### config.mk
export PLATFORM = ihp-sg13g2
export DESIGN_NAME = multicycle_control_flat
export DESIGN_NICKNAME = d
export VERILOG_FILES = /design/src/rtl/multicycle_control_if.sv /design/src/rtl/multicycle_control.sv /design/src/flat_wrapper.sv
export SDC_FILE = /design/constraint.sdc
export NUM_CORES = 1
export LEC_CHECK = 0
export BUFFER_PORTS_ARGS = -buffer_cell sg13g2_buf_2
export CAP_MARGIN = 20
export CORE_MARGIN = 22
export CORE_UTILIZATION = 40
export DETAILED_ROUTE_END_ITERATION = 16
export PLACE_DENSITY = 0.72
export SYNTH_ARGS = -nofsm -noshare
export SYNTH_HDL_FRONTEND = slang
export SYNTH_SLANG_ARGS = --single-unit
### constraint.sdc
create_clock -name clk -period 2.4 [get_ports clk]
set_input_delay 0.24 -clock clk [delete_from_list [all_inputs] [get_ports clk]]
set_output_delay 0.24 -clock clk [all_outputs]
set_load 0.01 [all_outputs]
### src/rtl/multicycle_control_if.sv
// multicycle_control_if: memory-port handshake between the sequencer (master) and the shared memory (slave)
interface multicycle_control_if;
  logic mem_req;
  logic mem_we;
  logic mem_addr_sel;
  logic mem_ready;
  modport master (output mem_req, mem_we, mem_addr_sel, input mem_ready);
  modport slave (input mem_req, mem_we, mem_addr_sel, output mem_ready);
endinterface

### src/rtl/multicycle_control.sv
// multicycle_control: RV32I multi-cycle sequencer FSM with retire counter; ILLEGAL_TRAP_EN selects halt-on-illegal-opcode
module multicycle_control (
  input  logic                        clk,
  input  logic                        rst_n,
  multicycle_control_if.master        mem,
  input  logic [6:0]                  opcode,
  input  logic                        branch_taken,
  output logic                        ir_write,
  output logic                        pc_write,
  output logic                        pc_src,
  output logic [1:0]                  alu_src_a,
  output logic [1:0]                  alu_src_b,
  output logic [1:0]                  alu_op,
  output logic                        reg_write,
  output logic [1:0]                  wb_sel,
  output logic                        retire,
  output logic [31:0]                 instret,
  output logic                        illegal,
  output logic [3:0]                  state
);
  localparam logic [6:0] OP_R    = 7'b0110011;
  localparam logic [6:0] OP_I    = 7'b0010011;
  localparam logic [6:0] OP_LOAD = 7'b0000011;
  localparam logic [6:0] OP_STORE = 7'b0100011;
  localparam logic [6:0] OP_BR   = 7'b1100011;
  localparam logic [6:0] OP_JAL  = 7'b1101111;
  localparam logic [6:0] OP_LUI  = 7'b0110111;
  typedef enum logic [3:0] {
    S_RESET = 4'd0, S_FETCH = 4'd1, S_DECODE = 4'd2, S_MEM_ADDR = 4'd3,
    S_MEM_RD = 4'd4, S_WB_MEM = 4'd5, S_MEM_WR = 4'd6, S_EXEC_R = 4'd7,
    S_EXEC_I = 4'd8, S_LUI = 4'd9, S_WB_ALU = 4'd10, S_BRANCH = 4'd11,
    S_JAL = 4'd12, S_HALT = 4'd13
  } state_t;
  // state-only part of the output decode; pc_write/retire hold just the unconditional terms
  typedef struct packed {
    logic       mem_req;
    logic       mem_we;
    logic       mem_addr_sel;
    logic       pc_src;
    logic [1:0] alu_src_a;
    logic [1:0] alu_src_b;
    logic [1:0] alu_op;
    logic       reg_write;
    logic [1:0] wb_sel;
    logic       pc_write;
    logic       retire;
  } moore_t;
  state_t r_state;
  state_t w_next;
  state_t w_dispatch;
  moore_t r_out;
  logic   w_known;
  logic   w_nop_retire;
  logic [31:0] r_instret;
  function automatic moore_t f_moore(state_t s);
    moore_t m;
    m = '0;
    case (s)
      S_FETCH: begin
        m.mem_req   = 1'b1;
        m.alu_src_a = 2'b01;
        m.alu_src_b = 2'b10;
      end
      S_DECODE: begin
        m.alu_src_a = 2'b10;
        m.alu_src_b = 2'b01;
      end
      S_MEM_ADDR: m.alu_src_b = 2'b01;
      S_MEM_RD: begin
        m.mem_req      = 1'b1;
        m.mem_addr_sel = 1'b1;
      end
      S_WB_MEM: begin
        m.reg_write = 1'b1;
        m.wb_sel    = 2'b01;
        m.retire    = 1'b1;
      end
      S_MEM_WR: begin
        m.mem_req      = 1'b1;
        m.mem_we       = 1'b1;
        m.mem_addr_sel = 1'b1;
      end
      S_EXEC_R: m.alu_op = 2'b10;
      S_EXEC_I: begin
        m.alu_src_b = 2'b01;
        m.alu_op    = 2'b10;
      end
      S_LUI: begin
        m.alu_src_a = 2'b11;
        m.alu_src_b = 2'b01;
        m.alu_op    = 2'b11;
      end
      S_WB_ALU: begin
        m.reg_write = 1'b1;
        m.retire    = 1'b1;
      end
      S_BRANCH: begin
        m.alu_op = 2'b01;
        m.pc_src = 1'b1;
        m.retire = 1'b1;
      end
      S_JAL: begin
        m.pc_src    = 1'b1;
        m.pc_write  = 1'b1;
        m.reg_write = 1'b1;
        m.wb_sel    = 2'b10;
        m.retire    = 1'b1;
      end
      default: m = '0;
    endcase
    return m;
  endfunction
  // opcode dispatch out of DECODE; unknown opcodes trap or fall through as a NOP
  always_comb begin
    w_known    = 1'b1;
    w_dispatch = S_FETCH;
    case (opcode)
      OP_R:              w_dispatch = S_EXEC_R;
      OP_I:              w_dispatch = S_EXEC_I;
      OP_LOAD, OP_STORE: w_dispatch = S_MEM_ADDR;
      OP_BR:             w_dispatch = S_BRANCH;
      OP_JAL:            w_dispatch = S_JAL;
      OP_LUI:            w_dispatch = S_LUI;
      default: begin
        w_known = 1'b0;
`ifdef ILLEGAL_TRAP_EN
        w_dispatch = S_HALT;
`else
        w_dispatch = S_FETCH;
`endif
      end
    endcase
  end
  // next-state: memory states wait on mem_ready, everything else advances unconditionally
  always_comb begin
    w_next = r_state;
    case (r_state)
      S_RESET:    w_next = S_FETCH;
      S_FETCH:    w_next = mem.mem_ready ? S_DECODE : S_FETCH;
      S_DECODE:   w_next = w_dispatch;
      S_MEM_ADDR: w_next = (opcode == OP_LOAD) ? S_MEM_RD : S_MEM_WR;
      S_MEM_RD:   w_next = mem.mem_ready ? S_WB_MEM : S_MEM_RD;
      S_WB_MEM:   w_next = S_FETCH;
      S_MEM_WR:   w_next = mem.mem_ready ? S_FETCH : S_MEM_WR;
      S_EXEC_R, S_EXEC_I, S_LUI: w_next = S_WB_ALU;
      S_WB_ALU, S_BRANCH, S_JAL: w_next = S_FETCH;
      S_HALT:     w_next = S_HALT;
      default:    w_next = S_RESET;
    endcase
  end
  // state register with outputs pre-decoded from the next state so they leave flops directly
  always_ff @(posedge clk or negedge rst_n) begin
    if (!rst_n) begin
      r_state <= S_RESET;
      r_out   <= '0;
    end else begin
      r_state <= w_next;
      r_out   <= f_moore(w_next);
    end
  end
`ifdef ILLEGAL_TRAP_EN
  logic r_illegal;
  assign w_nop_retire = 1'b0;
  // sticky illegal flag, cleared only by reset
  always_ff @(posedge clk or negedge rst_n) begin
    if (!rst_n) r_illegal <= 1'b0;
    else if (r_state == S_DECODE && !w_known) r_illegal <= 1'b1;
  end
  assign illegal = r_illegal;
`else
  assign w_nop_retire = (r_state == S_DECODE) && !w_known;
  assign illegal      = 1'b0;
`endif
  assign mem.mem_req      = r_out.mem_req;
  assign mem.mem_we       = r_out.mem_we;
  assign mem.mem_addr_sel = r_out.mem_addr_sel;
  assign pc_src           = r_out.pc_src;
  assign alu_src_a        = r_out.alu_src_a;
  assign alu_src_b        = r_out.alu_src_b;
  assign alu_op           = r_out.alu_op;
  assign reg_write        = r_out.reg_write;
  assign wb_sel           = r_out.wb_sel;
  assign ir_write         = (r_state == S_FETCH) && mem.mem_ready;
  assign pc_write         = r_out.pc_write || ir_write || ((r_state == S_BRANCH) && branch_taken);
  assign retire           = r_out.retire || ((r_state == S_MEM_WR) && mem.mem_ready) || w_nop_retire;
  assign state            = r_state;
  // retired-instruction counter, wraps naturally at 2^32
  always_ff @(posedge clk or negedge rst_n) begin
    if (!rst_n) r_instret <= '0;
    else if (retire) r_instret <= r_instret + 32'd1;
  end
  assign instret = r_instret;
endmodule

### src/flat_wrapper.sv
// flat-port wrapper written by rule: the top's interface ports become plain ports
module multicycle_control_flat 
  (clk, rst_n, opcode, branch_taken, ir_write, pc_write, pc_src, alu_src_a, alu_src_b, alu_op, reg_write, wb_sel, retire, instret, illegal, state, mem_mem_req, mem_mem_we, mem_mem_addr_sel, mem_mem_ready);
  multicycle_control_if mem_i ();
  input  logic clk;
  input  logic rst_n;
  input  logic [6:0] opcode;
  input  logic branch_taken;
  output logic ir_write;
  output logic pc_write;
  output logic pc_src;
  output logic [1:0] alu_src_a;
  output logic [1:0] alu_src_b;
  output logic [1:0] alu_op;
  output logic reg_write;
  output logic [1:0] wb_sel;
  output logic retire;
  output logic [31:0] instret;
  output logic illegal;
  output logic [3:0] state;
  output wire logic [$bits(mem_i.mem_req)-1:0] mem_mem_req;
  output wire logic [$bits(mem_i.mem_we)-1:0] mem_mem_we;
  output wire logic [$bits(mem_i.mem_addr_sel)-1:0] mem_mem_addr_sel;
  input wire logic [$bits(mem_i.mem_ready)-1:0] mem_mem_ready;
  assign mem_mem_req = mem_i.mem_req;
  assign mem_mem_we = mem_i.mem_we;
  assign mem_mem_addr_sel = mem_i.mem_addr_sel;
  assign mem_i.mem_ready = mem_mem_ready;
  multicycle_control u_core (.clk(clk), .rst_n(rst_n), .mem(mem_i), .opcode(opcode), .branch_taken(branch_taken), .ir_write(ir_write), .pc_write(pc_write), .pc_src(pc_src), .alu_src_a(alu_src_a), .alu_src_b(alu_src_b), .alu_op(alu_op), .reg_write(reg_write), .wb_sel(wb_sel), .retire(retire), .instret(instret), .illegal(illegal), .state(state));
endmodule
---- Word-level counts from Yosys, hierarchy flattened ----
Index checks and enable logic that the tools add are counted.
word-level totals
  flip-flop bits (word level) ............. 51
  input port bits ......................... 11
  output and inout port bits .............. 53
  logic and storage cells ................. 85
cells by class
  add/subtract/negate cells ............... 1
  eq/ne operators ......................... 32
  mux-type cells .......................... 18
  reduce and logical (&&, ||, !) cells .... 21
operator list
  cell                     number
  $eq A4 B4 Y1 const B     11
  $add A32 B1 Y32 const B  1
  $eq A4 B3 Y1 const B     8
  $pmux W4 S8              1
  $pmux W4 S6              1
  $eq A7 B6 Y1 const B     3
  $eq A4 B2 Y1 const B     4
  $eq A7 B7 Y1 const B     2
  $pmux W2 S3              2
  $mux W1                  9
  $reduce_or A3 Y1         3
  $eq A4 B1 Y1 const B     2
  $pmux W2 S2              2
  $reduce_or A2 Y1         4
  $reduce_or A4 Y1         2
  $eq A7 B2 Y1 const B     1
  $eq A7 B5 Y1 const B     1
  $reduce_or A7 Y1         1
  $reduce_or A5 Y1         1
  $logic_and A1 B1 Y1      4
  $logic_not A4 Y1         1
  $logic_or A1 B1 Y1       4
  $mux W2                  2
  $mux W3                  1
  $logic_not A1 Y1         1

---- Longest topological paths before layout ----
Gate-level depths: netlist of the first run.
  word-level depth ........................ 7
  gate-level depth with buffers ........... 8
  gate-level depth less buffers ........... 7

---- Worst setup path after synthesis of the first run ----
OpenSTA, ideal clock, no wires.
  path type ............................... input-to-reg
  start ................................... in opcode[4]
  end ..................................... reg u_core.r_instret[11] (netlist: u_core.instret[11])
  library setup time ...................... 0.124 ns
  data arrival time ....................... 1.220 ns
  required time ........................... 2.276 ns
  slack ................................... 1.056 ns
  cell stages on the path ................. 8
  buffers on the path ..................... 2
  cells stage by stage .................... buf_8 -> nand3b_1 -> o21ai_1 -> a221oi_1 -> o21ai_1 -> buf_4 -> nor4_1 -> xor2_1
between the ends
  longest elaborated chain between the ends .. 6
  elaborated cells between the ends (all ways) .. 12
  classes of those cells .................. 7 x eq/ne; 1 x mux; 4 x reduce/logical
RTL lines
  item                                        RTL line                   text
  from (decl)                                 flat_wrapper.sv:7          input logic [6:0] opcode;
  $eq A7 B6 Y1, or another cell as far along  multicycle_control.sv:117  case (opcode)
  $reduce_or A7 Y1 (no line) (*)              n/a
  $mux W1 (*)                                 multicycle_control.sv:117
  $logic_not A1 Y1 (*)                        multicycle_control.sv:171  assign w_nop_retire = (r_state == S_DECODE) && !w_known;
  $logic_and A1 B1 Y1 (*)                     multicycle_control.sv:171
  $logic_or A1 B1 Y1 (*)                      multicycle_control.sv:185  assign retire = r_out.retire || ((r_state == S_MEM_WR) && mem.mem_ready) || w_nop_retire;
  to (signal assigned)                        multicycle_control.sv:190  else if (retire) r_instret <= r_instret + 32'd1;
  to (decl)                                   multicycle_control.sv:54   logic [31:0] r_instret;
Mark *: on every way between the ends. The rest lies on a longest branch, timed or not.
A chain may end at the register's enable or synchronous reset.

---- Final worst setup path of the first run ----
  start ................................... reg u_core.r_state[1] (netlist: u_core.state[1])
  end ..................................... reg u_core.r_out[0] in the netlist's numbering
between the ends
  longest elaborated chain between the ends .. 6
  elaborated cells between the ends (all ways) .. 23
  classes of those cells .................. 17 x eq/ne; 2 x mux; 4 x reduce/logical
RTL lines
  item                                                            RTL line                   text
  from (decl)                                                     multicycle_control.sv:48   state_t r_state;
  from (signal assigned)                                          multicycle_control.sv:157  r_state <= w_next;
  $eq A4 B3 Y1, or another cell as far along                      multicycle_control.sv:137  case (r_state)
  $reduce_or A5 Y1 (no line) or $reduce_or A3 Y1 (tied branches)  n/a
  $pmux W4 S8 (*)                                                 multicycle_control.sv:137
  $eq A4 B3 Y1 or $eq A4 B4 Y1 (tied branches)                    multicycle_control.sv:58   case (s)
  $reduce_or A4 Y1 (no line) (*)                                  n/a
  $mux W1 (*)                                                     multicycle_control.sv:58
  to (signal assigned)                                            multicycle_control.sv:158  r_out <= f_moore(w_next);
  to (decl)                                                       multicycle_control.sv:51   moore_t r_out;
Marks and branches as above.

==> summary.txt, run 1 <==
Finish
  • Design Area, Final: 0.00533 mm^2
  • Share of layout cells above drive strength 1: 21.6%
  • Number of inserted filler cells in the final layout: 697
  • Area growth from synthesis to layout: 14.0%
  • Post-layout net count: 363
  • Final antenna diode count: 0
  • Final cell count without fillers: 356

Floorplanning
  • I/O pin count: 64
  • Die outline width: 152 um
  • Tap cell count: 0
  • Site row count: 28
  • Core region area: 0.0114 mm^2
  • Die span in y: 152 um
  • Area of the die: 0.0231 mm^2
  • Initial cell density of the core: 40.9%

Logic synthesis
  • Total of warnings raised by yosys: 1
  • Share of cell area taken by muxes after synthesis: 0%
  • Post-Syn Area: 0.00468 mm^2
  • Number of cells produced by synthesis: 281
  • Flip-flop and latch count after synthesis: 50
  • Nets in the synthesized netlist: 292
  • Simple-gate share of the synthesized area: 22.8%
  • XOR/XNOR share of the synthesized area: 10.2%
  • Combinational family with the most area after synthesis: simple AND/OR/NAND/NOR gates
  • Compound-cell area share of the yosys netlist: 6.87%
  • Seq/Total Area, Yosys: 52.4%
  • Average footprint of a synthesized cell: 16.6 um^2
  • Post-synthesis cell type count: 30

GRT
  • Vias in the first global route: 2122
  • Wire length of the first global-routing pass: 13700 um
  • Antenna violations before repair: 0
  • Maximum number of pins on one net before global-route repair: 9
  • Grt total ovfl: 0
  • All-Layer GR Usage: 5.23%

Setup path
  • Stage delay of the slowest cell on the critical path: 0.25 ns
  • Worst setup path class: register to register
  • Cell family with the largest share of critical-path delay: simple AND/OR/NAND/NOR gates
  • Slowest-stage cell, CP: sg13g2_dfrbpq_1
  • Critical path buffers and inverters: 3
  • Most prevalent standard cell on the critical path: sg13g2_buf_1
  • Largest fanout of any net on the critical path: 8
  • Crit path DAT: 1.79 ns
  • CP Cell Sequence: buf_1 -> buf_1 -> inv_1 -> nor3_1 -> a22oi_1 -> o21ai_1 -> nand3_1 -> nand3b_1
  • Required time of the critical path: 2.51 ns
  • Startpoint type of the worst setup path: register
  • Setup crit end kind: register

Run
  • Max-cap violation count: 0

Clock network
  • Number of sinks on the clock net: 50
  • Clk pin slew, worst setup/hold paths: 0.05 ns
  • Clock latency at the later pin of the worst-skew pair: 0.24 ns
  • H-tree Lvls: 3
  • Num CTS Buffers: 9
  • Number of buffers inserted by post-CTS setup repair: 0
  • Clock tree from TritonCTS: built
  • Maximum clock path buffer count: 2
  • Clock Root Buffer: sg13g2_buf_4
  • CTS-repair resized insts: 0
  • Number of buffers inserted by hold repair at cts: 0

STA
  • Worst clock skew: 0.00634 ns
  • Worst Max-Slew Pin Slew: 0.395 ns
  • Upper clock frequency limit: 0.595 GHz
  • Final critical-path setup slack: 0.720 ns
  • Setup violations, final: 0
  • Number of slew-limit violations in the final report: 0
  • Pins over their fanout limit: 0
  • Final Hold Violating Endpoints: 0
  • Rel. slew slack: 84.2%
  • Unrepaired setup endpoints after global routing: no
  • Final Cycle Share: 70.0%
  • Setup TNS: 0 ns
  • Post-layout minimum cycle time: 1.68 ns

Place
  • Final RePlAce weighted congestion: 0.511
  • Post-place instance area: 0.00517 mm^2
  • Post-DP HPWL: 6960 um
  • Post-Place Worst Slack: 0.671 ns
  • Post-Place Cells: 341
  • Port buffer count: 62

Routing
  • Wire length on Metal3: 3670 um
  • Vias per cell: 5.93
  • Vias: 2111
  • Iter 0 DRT Violations: 167
  • Sum of routed wire length over all layers: 8700 um
  • Metal2 routed wirelength after detailed routing: 4790 um
  • DRC violation count after routing: 0
  • Residual antenna-violating net count after detailed routing: 0
  • Top routing layer used: Metal4
  • DRT Pass-1 Iters: 4
  • Final routed wire length divided by cell count: 24.4 um
  • Metal4 Wirelength: 235 um

Power
  • Highest ir drop seen on vdd: 3.49 mV
  • Leakage power summed over all cells: 401 nW
  • Cell Pwr Density: 439 mW/mm^2

Status
  • Result of the run: finished clean

Worst hold path
  • Type of the most critical hold path: input port to async pin
==> kinds of logic (layout without fill, tap and decap cells) <==
family,Yosys count,in the layout
simple gates,116,116
xor+xnor,33,33
buf+inv,49,124
flops,50,50
other cells,1,1
compound gates,32,32
==> synthesized netlist by cell type, drive strengths merged <==
master / instances / share of area (%)
or4: 1 / 0.31
tielo: 1 / 0.16
nor2: 26 / 4.1
dfrbpq: 50 / 52
nand3b: 6 / 1.6
nand2: 11 / 1.7
nor4: 4 / 0.93
xnor2: 18 / 5.6
a21o: 1 / 0.27
a22oi: 3 / 0.70
inv: 32 / 3.7
nand3: 13 / 2.5
buf: 17 / 3.8
a221oi: 4 / 1.2
nor3: 20 / 3.9
nand2b: 7 / 1.4
and2: 4 / 0.78
or3: 5 / 1.5
or2: 6 / 1.2
xor2: 15 / 4.7
o21ai: 16 / 3.1
nor2b: 6 / 1.2
and3: 1 / 0.27
nand4: 6 / 1.4
a21oi: 8 / 1.6
==> state kept, by name (all words and copies together), names as in the netlist <==
name                     count
u_core.pc_src                1
u_core.alu_src_b             2
u_core.alu_op                2
u_core.alu_src_a             2
u_core.state                 4
u_core.r_out                 2
u_core.reg_write             1
u_core.instret              32
u_core.mem.mem_req           1
u_core.mem.mem_addr_sel      1
u_core.mem.mem_we            1
u_core.wb_sel                1
==> routing by layer <==
metal / track usage [%] / vias to the layer above
Metal1: - / 1104
Metal2: 13.7 / 959
Metal3: 7.88 / 48
Metal4: 0 / 0
Metal5: 0 / -
==> area by class of cell <==
cell class | count | area, um^2 | area share [%]
tie | 1 | 7.26 | 0.136
timing repair buffer | 77 | 671 | 12.6
inverter | 32 | 174 | 3.27
multi-input combinational | 181 | 1870 | 35.0
clock inverter | 6 | 32.7 | 0.613
clock buffer | 9 | 131 | 2.45
sequential | 50 | 2450 | 45.9
==> worst register-to-register path, delay by kind of cell (launching register included) <==
family                 cells  stage delay [ns]
AOI/OAI and AO/OA          2             0.30
buffers and inverters      3             0.43
DFF                        1             0.25
and+or+nand+nor            3             0.56
==> through the flow <==
stage                     power [mW]  utilization, %  hold slack [ns]
after floorplan                 1.80               -            0.281
after global placement          2.02            45.2            0.269
after detailed placement        2.03            45.2            0.268
after CTS                       2.36            46.6            0.234
after global routing            2.46            46.6            0.219
final                           2.34            46.6            0.239
==> path summary, 6_finish.rpt <==
kind | start | to | slack (ns) | depth (start not counted)
min in group clk | u_core.instret[31] | u_core.instret[31] | 0.28 | 1
worst max register to register | u_core.state[1] | u_core.r_out[0] | 0.72 | 8
worst max-delay path | u_core.state[1] | u_core.r_out[0] | 0.72 | 8
worst min register to register | u_core.instret[31] | u_core.instret[31] | 0.28 | 1
worst min-delay path | rst_n | u_core.state[1] | 0.24 | 1
max in group asynchronous | rst_n | u_core.instret[25] | 1.51 | 4
==> cell usage in the layout, fill, tap and decap left out, drive strengths merged <==
| master | Yosys | final |
|---|---|---|
| buf | 17 | 86 |
| dfrbpq | 50 | 50 |
| inv | 32 | 38 |
| nor2 | 26 | 26 |
| nor3 | 20 | 20 |
| xnor2 | 18 | 18 |
| o21ai | 16 | 16 |
| xor2 | 15 | 15 |
| nand3 | 13 | 13 |
| nand2 | 11 | 11 |
| a21oi | 8 | 8 |
| nand2b | 7 | 7 |
| nand3b | 6 | 6 |
| nor2b | 6 | 6 |
| nand4 | 6 | 6 |
| or2 | 6 | 6 |
| or3 | 5 | 5 |
| nor4 | 4 | 4 |
| a221oi | 4 | 4 |
| and2 | 4 | 4 |
| a22oi | 3 | 3 |
| or4 | 1 | 1 |
| a21o | 1 | 1 |
| and3 | 1 | 1 |
| tielo | 1 | 1 |
==> where the power goes <==
group / switching [mW] / total (mW) / internal (mW)
logic: 0.348 / 0.606 / 0.258
registers: 0.0717 / 1.41 / 1.34
clock network: 0.183 / 0.329 / 0.146
(Power assumes the default switching activity.)
==> inputs of run 2 (changes only) <==
- PLACE_DENSITY: 0.72 -> 0.74
- clock period: 2.4 -> 1.5 ns (I/O delays scaled with it)
==> run 2 against run 1 <==
Against the previous run:
- worst hold slack got worse by 0.10 ns
- total power rose by 63%
- flip-flop and latch count did not move
- wire length rose by 6.3%
- core utilization rose by 1.4 points
- critical path depth fell by 1
- sequential power rose by 59%
- clock-buffer cell count did not move
- die area did not move
- clock power rose by 61%
- design area rose by 3.0%
- combinational power rose by 73%
- largest cell class unchanged
==> summary.txt, run 2 (synthesis gave the netlist of run 1 again) <==
Power
  • Part of the power in combinational logic: 27.4%
  • Cell Pwr Density: 695 mW/mm^2
  • Leakage power summed over all cells: 389 nW
  • Net Switching: 0.987 mW
  • Sequential fraction of design power: 58.7%
  • Cell internal power dissipation: 2.83 mW
  • Sw frac: 25.8%
  • Clk network pwr share: 13.9%
  • Highest ir drop seen on vdd: 6.20 mV

Floorplanning
  • Site row count: 28
  • Core region area: 0.0114 mm^2
  • Area of the die: 0.0231 mm^2
  • I/O pin count: 64
  • Tap cell count: 0
  • Die outline width: 152 um
  • Die span in y: 152 um
  • Initial cell density of the core: 40.9%

Finish
  • Final cell count without fillers: 375
  • Area growth from synthesis to layout: 17.5%
  • Multi-input gate area: 0.00188 mm^2
  • Number of flip-flops under the largest register name: 32
  • Share of layout cells above drive strength 1: 22.9%
  • Footprint of the flip-flops and latches: 0.00245 mm^2
  • Design Area, Final: 0.00549 mm^2
  • Post-layout net count: 382
  • Final antenna diode count: 0
  • Number of inserted filler cells in the final layout: 706
  • Most frequent cells in the layout: sg13g2_buf_2, sg13g2_dfrbpq_1, sg13g2_inv_1, sg13g2_buf_1, sg13g2_nor2_1
  • Commonest non-fill, non-tap cell in the layout: sg13g2_buf_2

Setup path
  • Largest fanout of any net on the critical path: 7
  • Worst setup path class: register to register
  • Startpoint type of the worst setup path: register
  • Required time of the critical path: 1.61 ns
  • Crit path DAT: 1.50 ns
  • Setup crit end kind: register

Clock network
  • Number of buffers inserted by hold repair at cts: 0
  • Clock latency at the later pin of the worst-skew pair: 0.23 ns
  • Maximum clock path buffer count: 2
  • H-tree Lvls: 3
  • Clk pin slew, worst setup/hold paths: 0.05 ns
  • Clock Root Buffer: sg13g2_buf_4
  • Clock tree from TritonCTS: built
  • Number of sinks on the clock net: 50
  • Num CTS Buffers: 9

GRT
  • Vias in the first global route: 2204
  • Grt total ovfl: 0
  • Antenna violations before repair: 0
  • Wire length of the first global-routing pass: 14100 um
  • Maximum number of pins on one net before global-route repair: 9
  • All-Layer GR Usage: 5.39%

Place
  • Post-Place Cells: 356
  • Post-DP HPWL: 7390 um
  • Post-Place Worst Slack: 0.00844 ns
  • Final RePlAce weighted congestion: 0.524
  • Port buffer count: 62
  • Post-place instance area: 0.00528 mm^2

STA
  • Worst Max-Slew Pin Slew: 0.306 ns
  • Setup violations, final: 0
  • Worst clock skew: 0.00424 ns
  • Rel. slew slack: 87.8%
  • Final critical-path setup slack: 0.117 ns
  • Post-layout minimum cycle time: 1.38 ns
  • Tightest hold margin: 0.135 ns
  • Final Hold Violating Endpoints: 0
  • Unrepaired setup endpoints after global routing: no
  • Number of slew-limit violations in the final report: 0
  • Upper clock frequency limit: 0.723 GHz
  • Pins over their fanout limit: 0
  • Setup TNS: 0 ns
  • Final Cycle Share: 92.2%

Routing
  • Vias: 2149
  • Sum of routed wire length over all layers: 9240 um
  • DRC violation count after routing: 0
  • Final routed wire length divided by cell count: 24.6 um
  • Residual antenna-violating net count after detailed routing: 0
  • DRT Pass-1 Iters: 4
  • Vias per cell: 5.73
  • Iter 0 DRT Violations: 150

Worst hold path
  • Type of the most critical hold path: input port to async pin

Status
  • Result of the run: finished clean

Run
  • Max-cap violation count: 0
[run 2: cell count changes in the layout (fill, tap and decap cells not counted), sizes merged]
cell / previous run / this run
buf: 86 / 105
[run 2: path summary, 6_finish.rpt]
kind,startpoint,end,slack (ns),cells past startpoint
setup / recovery,u_core.instret[9],u_core.instret[31],0.12,7
max in group asynchronous,rst_n,u_core.instret[5],0.89,3
hold / removal,rst_n,u_core.mem.mem_req,0.13,1
setup reg to reg,u_core.instret[9],u_core.instret[31],0.12,7
min in group clk,mem_mem_ready,u_core.mem.mem_addr_sel,0.21,3
hold reg to reg,u_core.instret[31],u_core.instret[31],0.28,1
[run 2: critical path: stages (launching register included)]
cell and delay [ns]:
sg13g2_dfrbpq_1 0.22, sg13g2_nand4_1 0.19, sg13g2_or3_2 0.24, sg13g2_nor4_1 0.18
sg13g2_o21ai_1 0.07, sg13g2_buf_2 0.12, sg13g2_nor3_1 0.13, sg13g2_xor2_1 0.12
[run 2: layer usage]
| metal | vias up | track usage [%] | routed length, um |
|---|---|---|---|
| Metal5 | - | 0 | 0 |
| Metal4 | 0 | 0 | 163 |
| Metal3 | 33 | 8.03 | 3910 |
| Metal2 | 971 | 14.3 | 5170 |
| Metal1 | 1145 | - | - |
[run 2: final cells by class]
type	instances	area share, %
flip-flops and latches	50	44.6
multi-input cells	181	34.2
repair buffers	96	14.9
inverters	32	3.17
clock buffers	9	2.38
clock inverters	6	0.595
tie cells	1	0.132
[run 2: power by group through the flow]
stage	registers (mW)	clock network (mW)	logic, mW
after floorplan	2.30	0	0.583
after global placement	2.26	0	1.01
after detailed placement	2.27	0	1.04
after CTS	2.24	0.549	1.04
after global routing	2.26	0.593	1.16
final	2.24	0.530	1.05
[run 2: what timing repair did]
item	CTS	global route
endpoints found under the setup margin	0	11
gates resized for setup	0	7
setup buffers	0	4
[run 2: through the flow]
stage	utilization (%)	power (mW)
final	48.0	3.82
after global routing	48.0	4.01
after CTS	47.6	3.83
after detailed placement	46.2	3.31
after global placement	46.2	3.28
after floorplan	-	2.88
==> inputs of run 3 (changes only) <==
- PLACE_DENSITY: 0.74 -> 0.72
- clock period: 1.5 -> 1.7 ns (I/O delays scaled with it)
==> run 3 against run 2 <==
Against the previous run:
- non-clock buffer count is 14 lower
- critical path depth is 1 higher
- via count decreased by 0.74%
- sequential share of layout area is 1.0 points higher
- sequential power down 11%
- clock power down 14%
- critical path type unchanged
- design area fell by 2.3%
- final cell count down 3.7%
- highest routed layer unchanged
- maximum frequency fell by 7.6%
- critical endpoint is now u_core.instret[9]
- global-route usage fell by 0.068 points
==> summary.txt, run 3 (synthesis gave the netlist of run 1 again) <==
Finish
  • Design Area, Final: 0.00537 mm^2
  • Number of inserted filler cells in the final layout: 688
  • Commonest non-fill, non-tap cell in the layout: sg13g2_buf_2
  • Multi-input gate area: 0.00187 mm^2
  • Post-layout net count: 368
  • Most frequent cells in the layout: sg13g2_buf_2, sg13g2_dfrbpq_1, sg13g2_inv_1, sg13g2_nor2_1
  • Final Util: 47.0%
  • Final antenna diode count: 0
  • Area growth from synthesis to layout: 14.8%
  • Footprint of the flip-flops and latches: 0.00245 mm^2
  • Number of flip-flops under the largest register name: 32
  • Share of layout cells above drive strength 1: 21.3%
  • Final cell count without fillers: 361

Routing
  • Residual antenna-violating net count after detailed routing: 0
  • Sum of routed wire length over all layers: 8840 um
  • Final routed wire length divided by cell count: 24.5 um
  • Vias per cell: 5.91
  • Iter 0 DRT Violations: 141
  • DRC violation count after routing: 0
  • DRT Pass-1 Iters: 4
  • Vias: 2133

GRT
  • All-Layer GR Usage: 5.33%
  • Antenna violations before repair: 0
  • Maximum number of pins on one net before global-route repair: 9
  • Vias in the first global route: 2172
  • Grt total ovfl: 0
  • Wire length of the first global-routing pass: 14100 um

STA
  • Upper clock frequency limit: 0.668 GHz
  • Final Cycle Share: 88.1%
  • Number of slew-limit violations in the final report: 0
  • Worst clock skew: 0.00904 ns
  • Tightest hold margin: 0.141 ns
  • Worst Max-Slew Pin Slew: 0.391 ns
  • Unrepaired setup endpoints after global routing: no
  • Post-layout minimum cycle time: 1.50 ns
  • Final Hold Violating Endpoints: 0
  • Rel. slew slack: 84.4%
  • Pins over their fanout limit: 0
  • Setup violations, final: 0
  • Setup TNS: 0 ns

Power
  • Cell Pwr Density: 618 mW/mm^2
  • Sequential fraction of design power: 60.1%
  • Highest ir drop seen on vdd: 8.03 mV
  • Leakage power summed over all cells: 403 nW
  • Net Switching: 0.858 mW
  • Part of the power in combinational logic: 26.1%
  • Clk network pwr share: 13.8%
  • Cell internal power dissipation: 2.46 mW
  • Sw frac: 25.9%

Worst hold path
  • Type of the most critical hold path: input port to async pin

Setup path
  • R2r endpoint: u_core.instret[9]
  • Worst r2r path cells: 8
  • Required time of the critical path: 1.81 ns
  • Startpoint of the most critical register-to-register path: u_core.state[3]
  • Crit path DAT: 1.61 ns
  • Largest fanout of any net on the critical path: 7
  • Setup crit end kind: register
  • Worst setup path class: register to register
  • Startpoint type of the worst setup path: register
  • Setup slack of the most critical reg-to-reg path: 0.20 ns

Clock network
  • Number of buffers inserted by post-CTS setup repair: 0
  • Clk pin slew, worst setup/hold paths: 0.05 ns
  • Num CTS Buffers: 9
  • Number of buffers inserted by hold repair at cts: 0
  • Clock latency at the later pin of the worst-skew pair: 0.24 ns
  • Clock Root Buffer: sg13g2_buf_4
  • Number of sinks on the clock net: 50
  • CTS-repair resized insts: 0
  • H-tree Lvls: 3
  • Clock tree from TritonCTS: built
  • Maximum clock path buffer count: 2

Status
  • Result of the run: finished clean

Floorplanning
  • I/O pin count: 64
  • Die span in y: 152 um
  • Initial cell density of the core: 40.9%
  • Core region area: 0.0114 mm^2
  • Area of the die: 0.0231 mm^2
  • Die outline width: 152 um
  • Site row count: 28
  • Tap cell count: 0

Place
  • Post-DP HPWL: 7140 um
  • Port buffer count: 62
  • Final RePlAce weighted congestion: 0.522
  • Post-Place Cells: 346
  • Post-place instance area: 0.00520 mm^2

Run
  • Max-cap violation count: 0
==> run 3: metrics by stage <==
stage / setup slack, ns / total power, mW
after detailed placement: 0.235 / 2.88
after CTS: 0.207 / 3.34
after global routing: 0.0917 / 3.49
after floorplan: 0.377 / 2.54
final: 0.203 / 3.32
after global placement: 0.247 / 2.87
==> run 3: critical path, cell delays in order (launching register included) <==
cell and delay [ns]:
sg13g2_dfrbpq_1 0.25, sg13g2_nor2_2 0.14, sg13g2_nand4_1 0.14, sg13g2_a221oi_1 0.11, sg13g2_buf_1 0.17, sg13g2_o21ai_1 0.11
sg13g2_buf_1 0.15, sg13g2_nor3_1 0.16, sg13g2_xor2_1 0.14
==> run 3: area by class of cell <==
cell class | instances | area share (%)
repair buffers | 82 | 13.2
inverters | 32 | 3.25
clock inverters | 6 | 0.609
tie cells | 1 | 0.135
multi-input cells | 181 | 34.8
clock buffers | 9 | 2.43
flip-flops and latches | 50 | 45.6
==> run 3: power groups by stage <==
stage	Sequential [mW]	Clock (mW)	Combinational, mW
6_report	1.99	0.458	0.866
3_5_place_dp	2.01	0	0.870
4_1_cts	1.99	0.474	0.871
2_1_floorplan	2.03	0	0.515
5_1_grt	2.01	0.516	0.964
3_3_place_gp	2.01	0	0.863
==> run 3: how the worst max path moves through the flow <==
stage / slack, ns / to / startpoint
after detailed placement: 0.23 / u_core.instret[31] / u_core.instret[9]
final: 0.20 / u_core.instret[9] / u_core.state[3]
after global placement: 0.25 / u_core.alu_src_a[1] / opcode[5]
after floorplan: 0.38 / u_core.instret[11] / u_core.state[2]
after global routing: 0.09 / u_core.instret[31] / u_core.instret[9]
after CTS: 0.21 / u_core.instret[31] / u_core.instret[9]
==> run 3: per-layer routing <==
layer | wire length, um | vias to the layer above | GRT usage (%)
Metal1 | - | 1118 | -
Metal2 | 4900 | 965 | 14.3
Metal3 | 3740 | 50 | 7.78
Metal4 | 193 | 0 | 0
Metal5 | 0 | - | 0
